<file path="config.mk">
export PLATFORM = asap7
export DESIGN_NAME = instruction_fetch_stage
export DESIGN_NICKNAME = d
export VERILOG_FILES = /design/src/rtl/instruction_fetch_stage.sv
export SDC_FILE = /design/constraint.sdc
export NUM_CORES = 1
export LEC_CHECK = 0
export BUFFER_PORTS_ARGS = -buffer_cell BUFx2_ASAP7_75t_R
export CELL_PAD_IN_SITES_DETAIL_PLACEMENT = 1
export CELL_PAD_IN_SITES_GLOBAL_PLACEMENT = 1
export CORE_ASPECT_RATIO = 2
export CORE_MARGIN = 1.2
export CORE_UTILIZATION = 34
export CORNER = BC
export DETAILED_ROUTE_END_ITERATION = 7
export HOLD_SLACK_MARGIN = 2.0
export PLACE_DENSITY_LB_ADDON = 0.08
export SYNTH_ARGS = -nofsm -noshare
export SYNTH_HDL_FRONTEND = slang
export SYNTH_SLANG_ARGS = --single-unit
export TNS_END_PERCENT = 1
</file>
<file path="constraint.sdc">
# times in ps, capacitances in fF
create_clock -name clk -period 420 [get_ports clk]
set_input_delay 21 -clock clk [delete_from_list [all_inputs] [get_ports clk]]
set_output_delay 21 -clock clk [all_outputs]
set_load 0.5 [all_outputs]
</file>
<file path="src/rtl/instruction_fetch_stage.sv">
// ============================================================================
// Module      : instruction_fetch_stage
// Description : IF stage of the 5-stage MIPS pipeline. Owns the program
//               counter, drives the byte address into instruction memory and
//               captures the returned word into the IF/ID pipeline register.
//               Handles stalls, redirects (with squash), fetch enable and
//               address wrap within MEM_BYTES.
//               Optional macro FETCH_MISALIGN_CHECK_EN adds a sticky
//               fetch_fault output raised by a misaligned redirect target,
//               after which fetch is frozen until reset.
// Revision    : 1.0 - initial release
// ============================================================================
`default_nettype none

module instruction_fetch_stage #(
    parameter logic [31:0] RESET_PC  = 32'h0000_0000,
    parameter int          MEM_BYTES = 1024
) (
    input  logic        clk,
    input  logic        rst_n,
    input  logic        fetch_en,
    input  logic        stall,
    input  logic        redirect_valid,
    input  logic [31:0] redirect_target,
    output logic [31:0] inst_addr,
    input  logic [31:0] inst_in,
    output logic [31:0] if_id_inst,
    output logic [31:0] if_id_pc_plus4,
    output logic        if_id_valid,
`ifdef FETCH_MISALIGN_CHECK_EN
    output logic        fetch_fault,
`endif
    output logic [31:0] pc_out
);

    // Keeps PC arithmetic inside the instruction memory window.
    localparam logic [31:0] c_ADDR_MASK = 32'(MEM_BYTES - 1);
    // Word-aligned form of the window mask.
    localparam logic [31:0] c_WORD_MASK = c_ADDR_MASK & ~32'h3;

    logic [31:0] r_pc;
    logic [31:0] r_if_id_inst;
    logic [31:0] r_if_id_pc_plus4;
    logic        r_if_id_valid;

    logic [31:0] w_seq_pc;
    logic [31:0] w_redirect_pc;
    logic        w_redirect;
    logic        w_fetch_go;

    // Sequential and redirect addresses, both wrapped and word aligned.
    always_comb begin
        w_seq_pc      = (r_pc + 32'd4) & c_WORD_MASK;
        w_redirect_pc = redirect_target & c_WORD_MASK;
    end

`ifdef FETCH_MISALIGN_CHECK_EN
    logic r_fault;

    // Once faulted, redirects are ignored and fetch behaves as disabled.
    always_comb begin
        w_redirect = redirect_valid & ~r_fault;
        w_fetch_go = fetch_en & ~r_fault;
    end

    // Sticky fault on any accepted redirect whose target is not word aligned.
    always_ff @(posedge clk or negedge rst_n) begin
        if (!rst_n) begin
            r_fault <= 1'b0;
        end else if (w_redirect && (redirect_target[1:0] != 2'b00)) begin
            r_fault <= 1'b1;
        end
    end

    assign fetch_fault = r_fault;
`else
    // Without the fault check every redirect and fetch enable is honoured.
    always_comb begin
        w_redirect = redirect_valid;
        w_fetch_go = fetch_en;
    end
`endif

    // PC and IF/ID register update: redirect beats stall beats fetch enable.
    always_ff @(posedge clk or negedge rst_n) begin
        if (!rst_n) begin
            r_pc             <= RESET_PC;
            r_if_id_inst     <= 32'h0;
            r_if_id_pc_plus4 <= 32'h0;
            r_if_id_valid    <= 1'b0;
        end else if (w_redirect) begin
            // Squash the wrong-path word fetched this cycle.
            r_pc             <= w_redirect_pc;
            r_if_id_inst     <= 32'h0;
            r_if_id_pc_plus4 <= 32'h0;
            r_if_id_valid    <= 1'b0;
        end else if (stall) begin
            r_pc             <= r_pc;
            r_if_id_inst     <= r_if_id_inst;
            r_if_id_pc_plus4 <= r_if_id_pc_plus4;
            r_if_id_valid    <= r_if_id_valid;
        end else if (!w_fetch_go) begin
            // Bubble: all-zero word decodes as a NOP.
            r_pc             <= r_pc;
            r_if_id_inst     <= 32'h0;
            r_if_id_pc_plus4 <= 32'h0;
            r_if_id_valid    <= 1'b0;
        end else begin
            r_pc             <= w_seq_pc;
            r_if_id_inst     <= inst_in;
            r_if_id_pc_plus4 <= w_seq_pc;
            r_if_id_valid    <= 1'b1;
        end
    end

    assign inst_addr      = r_pc;
    assign pc_out         = r_pc;
    assign if_id_inst     = r_if_id_inst;
    assign if_id_pc_plus4 = r_if_id_pc_plus4;
    assign if_id_valid    = r_if_id_valid;

endmodule

`default_nettype wire

</file>
After elaboration in Yosys (flattened, before gate mapping)
Index checks and enable logic that the tools add are counted.

storage, ports and cells
  memory bits (writable) = 0
  flip-flop bits (word level) = 97
  latch bits = 0
  memories = 0
  bits in read-only memories = 0

cells by class
  equal/unequal tests = 1
  order comparisons = 0
  bitwise gates (word level) = 0
  $add $sub $neg = 1
  reduce and logical (&&, ||, !) cells = 2
  multiplexer cells = 12
  multipliers = 0
  shift operators = 0
  div/mod/pow operators = 0

operators with widths
  operator                 count
  $mux W32                 8
  $add A10 B3 Y10 const B  1
  $mux W10                 1
  $mux W1                  3
  $ne A2 B1 Y1 const B     1
  $reduce_and A2 Y1        1
  $reduce_bool A2 Y1       1

Logic depth before layout (Yosys ltp)
Gate-level depths: netlist of the first run.

  depth in word-level cells = 4
  gate-level depth with buffers = 5
  mapped depth without buffers = 4

Worst setup path after synthesis of the first run
Ideal clock, no wire load.

  path kind = reg-to-reg
  start = register r_pc[3], in the netlist inst_addr[3]
  end = register r_pc[9], in the netlist inst_addr[9]
  arrival time = 167.0 ps
  path slack = 247.3 ps
  path buffers = 0
  period minus slack after synthesis = 172.7 ps
  stages on the path, launching flop included = 5
  setup time = 5.7 ps
  cells stage by stage = DFFASRHQNx1 OR5x2 OR3x1 XNOR2x1 AO221x2

on the way
  longest elaborated chain between the ends = 4

ends and longest elaborated chain
  item                    RTL line  text
  start, declared         41        logic [31:0] r_pc;
  start signal, assigned  93        r_pc <= w_redirect_pc;
  start signal, assigned  98        r_pc <= r_pc;
  start signal, assigned  104       r_pc <= r_pc;
  $add A10 B3 Y10         53        w_seq_pc = (r_pc + 32'd4) & c_WORD_MASK;
  $mux W32                102       end else if (!w_fetch_go) begin
  $mux W32                97        end else if (stall) begin
  $mux W32                91        end else if (w_redirect) begin

Every way passes these cells. The select of a mux whose other input is x is not followed.
A chain may end at the register's enable or synchronous reset.

Worst setup path after layout of the first run
  start = input stall
  end = register r_if_id_inst[11], in the netlist if_id_inst[11]

on the way
  longest elaborated chain between the ends = 1

ends and longest elaborated chain
  item                    RTL line  text
  start, declared         22        input logic stall,
  $ne A2 B1 Y1 (no line)  n/a
  end signal, assigned    99        r_if_id_inst <= r_if_id_inst;
  end signal, assigned    110       r_if_id_inst <= inst_in;
  end, declared           42        logic [31:0] r_if_id_inst;

Every way passes these cells.

==> impl_metrics.csv, run 1 <==
group,metric,value,unit
status,outcome,"finished, final reports clean",
clock_network,cts_buffers,5,
clock_network,post-cts-setup-buffers,0,
clock_network,cts_buffer_depth,2,
floorplanning,die_w,9.81,um
worst_hold_path,hold_path_class,"in -> reg",
routing,vias,3090,
floorplanning,ios,198,
cells_and_area,mostFrequentLayoutCells,"176 x BUFx2, 72 x TIELOx1, 52 x INVx1",
clock_network,clock_latency,43,ps
clock_network,ctsResizeCount,0,
routing,route.m3.wl,564,um
setup_path,critPathMaxStageDelay,96,ps
sta,worst_pin_slew,202,ps
routing,viasPerCell,5.19,
setup_path,cpMaxStageDelayCell,"AND3x1",
sta,drv_slew,0,
clock_network,clk_pin_slew_worst_paths,20,ps
setup_path,path_cells,"BUFx2, INVx1, AND3x1, AO32x1",
floorplanning,dieArea,169,sq um
setup_path,cp_top_family,"simple AND/OR/NAND/NOR gates",
sta,holdWs,4.61,ps
cells_and_area,final_cells,595,
clock_network,clockRootBuffer,"BUFx4",
power,power.density,5870,nW/um^2
cells_and_area,drive_above_1_share,41.3,%
clock_network,cts_tree,"done",
sta,finalHoldViolCount,0,
sta,period_share,52.0,%
setup_path,worst-path-buf-inv,2,
routing,top_layer,"M5",
synth,yosysSeqAreaShare,49.8,%
synth,yosysWarnings,1,
clock_network,cts_sinks,49,
sta,final-setup-viol-count,0,
setup_path,cp.arrival,247,ps
routing,ant_nets,0,
setup_path,path_class,"in -> reg",
global_routing,grt_max_degree,50,
floorplanning,rows,54,
setup_path,cp_max_fo,43,
floorplanning,core_area,107,sq um
global_routing,grt_pass1_vias,3211,
setup_path,crit_required,449,ps
synth,synth.avg_cell_area,0.134,sq um
power,ir_drop,1.87,mV
place,hpwl,765,um
routing,wl_m4,101,um
sta,rsz0062_at_grt,"no",
routing,routed_wl,1080,um
synth,synth_area,37.3,sq um
cells_and_area,diodes,0,
synth,ys_ff_latch,49,
run,max-cap-violations,0,
sta,finalSetupTns,0,ps
cells_and_area,synthToLayoutAreaGrowth,40.2,%
clock_network,hold_buffers,72,
synth,synth.distinct_cells,22,
routing,wl_per_cell,1.81,um
sta,finalCriticalPeriod,218,ps
place,port_buffers,101,
routing,drt_iter0_drc,71,
routing,drcViolationCount,0,
global_routing,grt.total_usage,7.61,%
cells_and_area,utilization,48.8,%
synth,syn_inst,279,
global_routing,grt_pass1_wl,1620,um
place,dp_cells,515,
global_routing,grt_overflow,0,
routing,m2Wirelength,324,um
setup_path,cp-start-kind,"primary input",
power,p_leak,21.6,nW
setup_path,endpoint_kind,"register",
cells_and_area,nNetsFinal,555,
floorplanning,initial_core_util,34.8,%
sta,slew_headroom,36.9,%
place,gp_congestion,0.522,
clock_network,htree_levels,2,
sta,skew,1.99,ps
cells_and_area,layout_commonest_cell,"BUFx2",
sta,max_freq,4580,MHz
routing,firstDrtPassIters,3,
floorplanning,die_y,17.2,um
[cells by family after synthesis]
family	share of synthesized area, %
compound gates	16.0
xor+xnor	3.99
buf+inv	24.3
flops	49.8
other cells	0.235
simple gates	5.67
[per-stage QoR]
| step | total power (W) | setup slack [ps] | cell area (sq um) |
|---|---|---|---|
| after global routing | 0.000319 | 194 | 52.3 |
| after global placement | 0.000201 | 161 | 46.3 |
| after CTS | 0.000309 | 204 | 52.3 |
| after floorplan | 0.000189 | 247 | 42.5 |
| final | 0.000307 | 202 | 52.3 |
| after detailed placement | 0.000202 | 158 | 46.3 |
[path summary, 6_finish.rpt]
check | from | to | slack [ps] | cells past startpoint
setup / recovery | stall | if_id_inst[11] | 202 | 4
hold / removal | redirect_valid | inst_addr[4] | 5 | 2
setup reg to reg | inst_addr[3] | inst_addr[9] | 228 | 4
hold reg to reg | if_id_pc_plus4[4] | if_id_pc_plus4[4] | 47 | 2
max in group asynchronous | rst_n | if_id_inst[18] | 375 | 1
min in group asynchronous | rst_n | if_id_inst[7] | 5 | 1
[Yosys cell counts (all sizes together)]
cell        n  share of area (%)
OR3         5                1.4
AOI211      1               0.47
BUF        93                 18
AO32       40                 13
AND2        7                1.6
OR5         1               0.35
OAI21       1               0.31
AND3        4               0.94
AO221       2               0.82
DFFASRHQN  49                 50
TIEHI       1               0.12
OR4         2               0.63
XOR2        1               0.43
AO21        8                1.9
XNOR2       8                3.6
INV        52                6.1
NAND2       3               0.70
TIELO       1               0.12
[area by class of cell]
| cell class | count | area [sq um] |
|---|---|---|
| flip-flops and latches | 49 | 18.6 |
| repair buffers | 174 | 12.7 |
| inverters | 52 | 2.27 |
| clock buffers | 8 | 0.729 |
| fillers | 873 | 54.8 |
| tie cells | 121 | 5.29 |
| well taps | 108 | 3.15 |
| multi-input cells | 83 | 9.56 |
[power by group]
part / switching [W] / internal (W) / leakage, nW / total, W
combinational: 0.0000408 / 0.0000447 / 15.9 / 0.0000856
sequential: 0.00000603 / 0.000122 / 5.15 / 0.000128
clock: 0.0000552 / 0.0000379 / 0.511 / 0.0000930
[worst reg2reg max path, stage delays in order, from the launching register on]
cell and delay (ps):
DFFASRHQNx1 60, OR5x2 51, OR3x1 32, XNOR2x1 20, AO221x2 25
[per-layer routing]
metal	vias to the layer above	GRT usage, %
M1	1130	-
M2	1627	12.5
M3	245	17.2
M4	88	3.05
M5	0	4.12
M6	0	0
M7	-	0
[state kept, by name, summed over array words and instances, names as in the netlist]
signal	count
inst_addr	8
if_id_pc_plus4	8
if_id_valid	1
if_id_inst	32
No activity file was read; power rests on OpenSTA's default activity.
==> inputs of run 2 (changes only) <==
ABC_AREA = 1   (was unset)
CORE_UTILIZATION = 29   (was 34)
clock period = 180 ps   (was 420 ps; I/O delays follow)
==> run 2 against run 1 <==
Compared with the run above: combinational power increased to 2.7 times the previous value; cell count rose by 12%; clock power up 150%; via count is 2.5% higher; synthesized cell count grew 0.72%; area after synthesis up 2.1%; utilization shrank 3.8 points; count of clock-buffer cells in the layout down 2; routed wire length up 0.74%; worst hold slack improved by 5.9 ps; register-to-register slack got worse by 200 ps.
==> impl_metrics.csv, run 2 <==
group,metric,value,unit
status,outcome,"finished, final reports clean",
synth,yosys.cell_count.top_type,"BUFx2",
sta,rsz0062_at_grt,"no",
synth,synth_area,38.1,sq um
routing,vias,3167,
sta,finalHoldViolCount,0,
routing,drcViolationCount,0,
sta,worst_pin_slew,79.5,ps
floorplanning,die_y,18.6,um
power,ir_drop,4.67,mV
power,p_leak,23.7,nW
floorplanning,dieArea,195,sq um
setup_path,r2r_cells,4,
sta,slew_headroom,75.2,%
setup_path,reg2reg_to,"if_id_pc_plus4[9]",
run,max-cap-violations,0,
clock_network,cts_buffer_depth,2,
cells_and_area,mostFrequentLayoutCells,"223 x BUFx2, 72 x TIELOx1, 52 x INVx1",
synth,synth_common_cells,"87 x BUFx2, 52 x INVx1, 49 x DFFASRHQNx1, 33 x AO22x1, 15 x OAI21x1",
synth,async_flop_share,100,%
power,power.density,13200,nW/um^2
sta,period_share,85.8,%
cells_and_area,layout_commonest_cell,"BUFx2",
global_routing,grt.total_usage,6.66,%
cells_and_area,drive_above_1_share,44.8,%
global_routing,grt_pass1_vias,3341,
setup_path,crit_required,210,ps
synth,yosysTopAreaCell,"DFFASRHQNx1",
place,port_buffers,101,
place,hpwl,792,um
synth,syn_inst,281,
routing,routed_wl,1090,um
cells_and_area,largest_reg_flops,32,
synth,yosysWarnings,1,
clock_network,cts_buffers,5,
clock_network,clockRootBuffer,"BUFx4",
sta,drv_slew,0,
routing,ant_nets,0,
synth,synth.avg_cell_area,0.135,sq um
synth,synth_top_cells_by_area,"DFFASRHQNx1 49%, BUFx2 17%, AO22x1 11%, INVx1 6.0%, OAI21x1 4.6%",
floorplanning,core_area,128,sq um
worst_hold_path,hold_path_class,"in -> async",
floorplanning,rows,59,
sta,max_freq,6480,MHz
routing,wl_per_cell,1.63,um
place,gp_congestion,0.511,
cells_and_area,synthToLayoutAreaGrowth,51.5,%
global_routing,grt_max_degree,28,
routing,firstDrtPassIters,2,
setup_path,critPathMaxStageDelay,53,ps
setup_path,path_class,"reg -> reg",
synth,yosysSeqAreaShare,48.8,%
clock_network,cts_sinks,49,
routing,drt_iter0_drc,55,
floorplanning,ios,198,
setup_path,r2r_setup_slack,26,ps
power,seqPwrFrac,39.6,%
synth,ys_ff_latch,49,
routing,viasPerCell,4.76,
power,p_sw,0.000252,W
sta,final-setup-viol-count,0,
sta,skew,2.44,ps
setup_path,cpMaxStageDelayCell,"DFFASRHQNx1",
sta,setup_ws,25.6,ps
clock_network,hold_buffers,109,
setup_path,cp_max_fo,5,
power,p_int,0.000509,W
clock_network,cts_tree,"done",
synth,synth_top_area_share,48.8,%
clock_network,clock_latency,43,ps
power,netSwitchingFraction,33.1,%
setup_path,endpoint_kind,"register",
synth,ys.flop_type,"DFFASRHQNx1",
clock_network,ctsResizeCount,0,
place,place_ws,28.1,ps
sta,finalSetupTns,0,ps
synth,synth.distinct_cells,22,
sta,finalCriticalPeriod,154,ps
cells_and_area,nNetsFinal,617,
floorplanning,initial_core_util,29.7,%
global_routing,grt_overflow,0,
setup_path,reg2reg_from,"inst_addr[2]",
setup_path,path_cells,"NOR2x1, NAND2x1, NOR3x1, OAI21x1",
cells_and_area,diodes,0,
setup_path,cp.arrival,184,ps
setup_path,cp-start-kind,"register",
clock_network,post-cts-setup-buffers,0,
clock_network,htree_levels,2,
power,clockPowerShare,30.3,%
floorplanning,die_w,10.5,um
clock_network,clk_pin_slew_worst_paths,20,ps
global_routing,grt_pass1_wl,1650,um
power,combPwrFrac,30.1,%
[run 2: cell types whose count changed after synthesis, sizes merged, moves of 4 or more]
cell,delta
BUF,-4
XNOR2,-8
AND2,-5
AO22,+33
NOR2,+7
OR3,-5
AO21,-6
NAND2,+10
AOI22,+7
OAI21,+14
AO32,-40
[run 2: layout make-up]
cell class,instances,area [sq um]
flip-flops and latches,49,18.6
clock buffers,6,0.744
well taps,118,3.44
tie cells,121,5.29
fillers,988,70.5
multi-input cells,88,10.4
inverters,53,2.33
repair buffers,230,16.9
[run 2: critical path: cells and delay by family, from the launching register on]
family / cells / cell delay [ps]
flip-flops: 1 / 53
AO/OA/AOI/OAI: 1 / 13
AND/OR/NAND/NOR: 3 / 74
[run 2: cell families (layout without fill, tap and decap cells)]
group | after synthesis | count (layout) | share of synthesized area, %
compound gates | 63 | 63 | 21.0
xor+xnor | 1 | 1 | 0.421
buf+inv | 142 | 289 | 23.8
flops | 49 | 49 | 48.8
other cells | 2 | 121 | 0.230
simple gates | 24 | 24 | 5.74
[run 2: metrics by stage]
stage	hold slack [ps]	instance area [sq um]	util, %	std cells	power (W)
after floorplan	-7.90	43.3	-	400	0.000446
after global placement	14.1	48.0	37.5	537	0.000481
after detailed placement	14.0	48.0	37.5	537	0.000481
after CTS	-24.4	56.7	44.2	652	0.000760
after global routing	9.50	57.7	45.0	665	0.000796
final	10.5	57.7	45.0	665	0.000761
[run 2: worst max-delay path by stage]
stage | cells after the start | from | to | slack [ps]
global route | 4 | inst_addr[2] | if_id_pc_plus4[9] | 17
finish | 4 | inst_addr[2] | if_id_pc_plus4[9] | 26
detailed placement | 4 | inst_addr[2] | if_id_pc_plus4[9] | 28
CTS | 4 | inst_addr[2] | if_id_pc_plus4[9] | 24
floorplan | 4 | inst_addr[2] | if_id_pc_plus4[9] | 40
global placement | 4 | inst_addr[2] | inst_addr[9] | 29
[run 2: metal layers]
layer | up-vias | global-route usage [%] | wire length [um]
M5 | 0 | 3.59 | 95
M7 | - | 0 | 0
M3 | 215 | 14.8 | 555
M6 | 0 | 0 | 0
M2 | 1646 | 11.6 | 349
M1 | 1216 | - | -
M4 | 90 | 2.37 | 84
[run 2: power by group through the flow]
| stage | Clock [W] | Combinational, W | Sequential, W |
|---|---|---|---|
| finish | 0.000231 | 0.000229 | 0.000302 |
| global route | 0.000248 | 0.000245 | 0.000303 |
| CTS | 0.000238 | 0.000221 | 0.000302 |
| detailed placement | 0 | 0.000171 | 0.000310 |
| global placement | 0 | 0.000171 | 0.000310 |
| floorplan | 0 | 0.000138 | 0.000308 |
==> inputs of run 3 (changes only) <==
CORE_ASPECT_RATIO = 1.1   (was 2)
==> run 3 against run 2 <==
Compared with the run above: non-clock buffer count down 2; sequential cell count unchanged; cell count down 4.8%; total power down 1.3%; sequential power about the same; count of clock-buffer cells in the layout unchanged; clock skew up 0.77 ps; clock power down 3%; critical path type unchanged; critical endpoint unchanged.
==> impl_metrics.csv, run 3 (same netlist as run 2, synthesis figures left out) <==
group,metric,value,unit
run,max-cap-violations,0,
clock_network,cts_buffer_depth,2,
routing,vias,3214,
clock_network,cts_buffers,5,
cells_and_area,final_cells,633,
cells_and_area,drive_above_1_share,44.8,%
global_routing,grt_pass1_vias,3143,
place,port_buffers,101,
power,p_leak,23.5,nW
cells_and_area,fillCellCount,937,
cells_and_area,nNetsFinal,615,
cells_and_area,multi_input_area,10.4,sq um
cells_and_area,layout_commonest_cell,"BUFx2",
setup_path,cpMaxStageDelayCell,"DFFASRHQNx1",
clock_network,clk_pin_slew_worst_paths,22,ps
sta,drv_slew,0,
clock_network,clock_latency,44,ps
sta,worst_pin_slew,84.7,ps
floorplanning,initial_core_util,30.2,%
sta,max_freq,6560,MHz
power,ir_drop,5.06,mV
sta,skew,3.21,ps
sta,slew_headroom,73.5,%
worst_hold_path,hold_path_class,"in -> reg",
place,dp_cells,503,
global_routing,grt_max_degree,40,
clock_network,cts_sinks,49,
cells_and_area,largest_reg_flops,32,
routing,wl_per_cell,1.66,um
routing,viasPerCell,5.08,
setup_path,path_class,"reg -> reg",
cells_and_area,regArea,18.6,sq um
floorplanning,ios,198,
clock_network,clockRootBuffer,"BUFx4",
routing,routed_wl,1050,um
cells_and_area,mostFrequentLayoutCells,"224 x BUFx2, 72 x TIELOx1, 52 x INVx1",
place,hpwl,738,um
floorplanning,die_y,14.4,um
clock_network,ctsResizeCount,0,
status,outcome,"finished, final reports clean",
clock_network,htree_levels,2,
global_routing,grt_pass1_wl,1580,um
global_routing,grt_overflow,0,
floorplanning,core_area,126,sq um
global_routing,grt.total_usage,6.38,%
setup_path,critPathMaxStageDelay,53,ps
place,gp_congestion,0.512,
power,power.density,13300,nW/um^2
sta,finalHoldViolCount,0,
routing,firstDrtPassIters,2,
place,dpl_cell_area,46.9,sq um
clock_network,cts_tree,"done",
floorplanning,dieArea,192,sq um
routing,ant_nets,0,
setup_path,endpoint_kind,"register",
sta,final-setup-viol-count,0,
setup_path,cp_max_fo,5,
setup_path,cp.arrival,184,ps
sta,finalCriticalPeriod,152,ps
routing,drcViolationCount,0,
setup_path,cp-start-kind,"register",
floorplanning,die_w,13.3,um
setup_path,path_cells,"NOR2x1, NAND2x1, NOR3x1, OAI21x1",
setup_path,crit_required,212,ps
cells_and_area,diodes,0,
floorplanning,rows,43,
sta,period_share,84.7,%
setup_path,r2r_setup_slack,28,ps
sta,rsz0062_at_grt,"no",
cells_and_area,synthToLayoutAreaGrowth,48.6,%
routing,drt_iter0_drc,46,
cells_and_area,stdcell_area,56.6,sq um
sta,finalSetupTns,0,ps
[run 3: changes by cell type in the layout (fill, tap and decap cells not counted)]
cell	previous run	this run
BUFx3	6	4
BUFx12	1	0
INVx4	0	2
BUFx2	223	224
[run 3: layout make-up]
class                   instances  area share (%)
clock buffers                   6            1.03
clock inverters                 2           0.309
inverters                      53            4.12
multi-input cells              88            18.3
flip-flops and latches         49            32.8
well taps                      86            4.43
tie cells                     121            9.36
repair buffers                228            29.6
[run 3: worst paths after layout]
| kind | startpoint | end | cells past startpoint |
|---|---|---|---|
| min in group asynchronous | rst_n | if_id_inst[25] | 5 |
| worst min-delay path | redirect_valid | inst_addr[2] | 5 |
| max in group asynchronous | rst_n | if_id_inst[30] | 5 |
| worst max-delay path | inst_addr[2] | if_id_pc_plus4[9] | 4 |
| worst min register to register | if_id_pc_plus4[3] | if_id_pc_plus4[3] | 1 |
| worst max register to register | inst_addr[2] | if_id_pc_plus4[9] | 4 |
[run 3: per-layer routing]
metal	global-route usage (%)	up-vias	wire length (um)
M5	2.87	0	74
M3	12.4	214	488
M2	13.3	1690	389
M4	2.77	96	96
M6	0	0	0
M7	0	-	0
M1	-	1214	-
[run 3: stage by stage]
stage | utilization, % | hold slack [ps] | setup WS [ps] | total power (W)
final | 44.9 | 7.10 | 27.6 | 0.000751
after global routing | 44.9 | 7.52 | 21.6 | 0.000786
after CTS | 43.8 | -25.9 | 26.6 | 0.000750
after detailed placement | 37.2 | 22.7 | 29.2 | 0.000480
after global placement | 37.2 | 22.6 | 32.1 | 0.000479
after floorplan | - | -7.90 | 39.7 | 0.000446
[run 3: repair_timing]
item / 4_1_cts / 5_1_grt
hold buffers: 103 / 19
hold endpoints to repair: 64 / 7
setup buffers: 0 / 0
[run 3: critical path, delay by kind of cell (launching register included)]
| kind | cells | cell delay [ps] |
|---|---|---|
| simple gates | 3 | 72 |
| compound gates | 1 | 13 |
| flops | 1 | 53 |
[run 3: where the power goes]
group	switching [W]	internal [W]	total [W]
clock network	0.000141	0.0000814	0.000223
logic	0.000110	0.000116	0.000227
registers	0.0000150	0.000286	0.000301
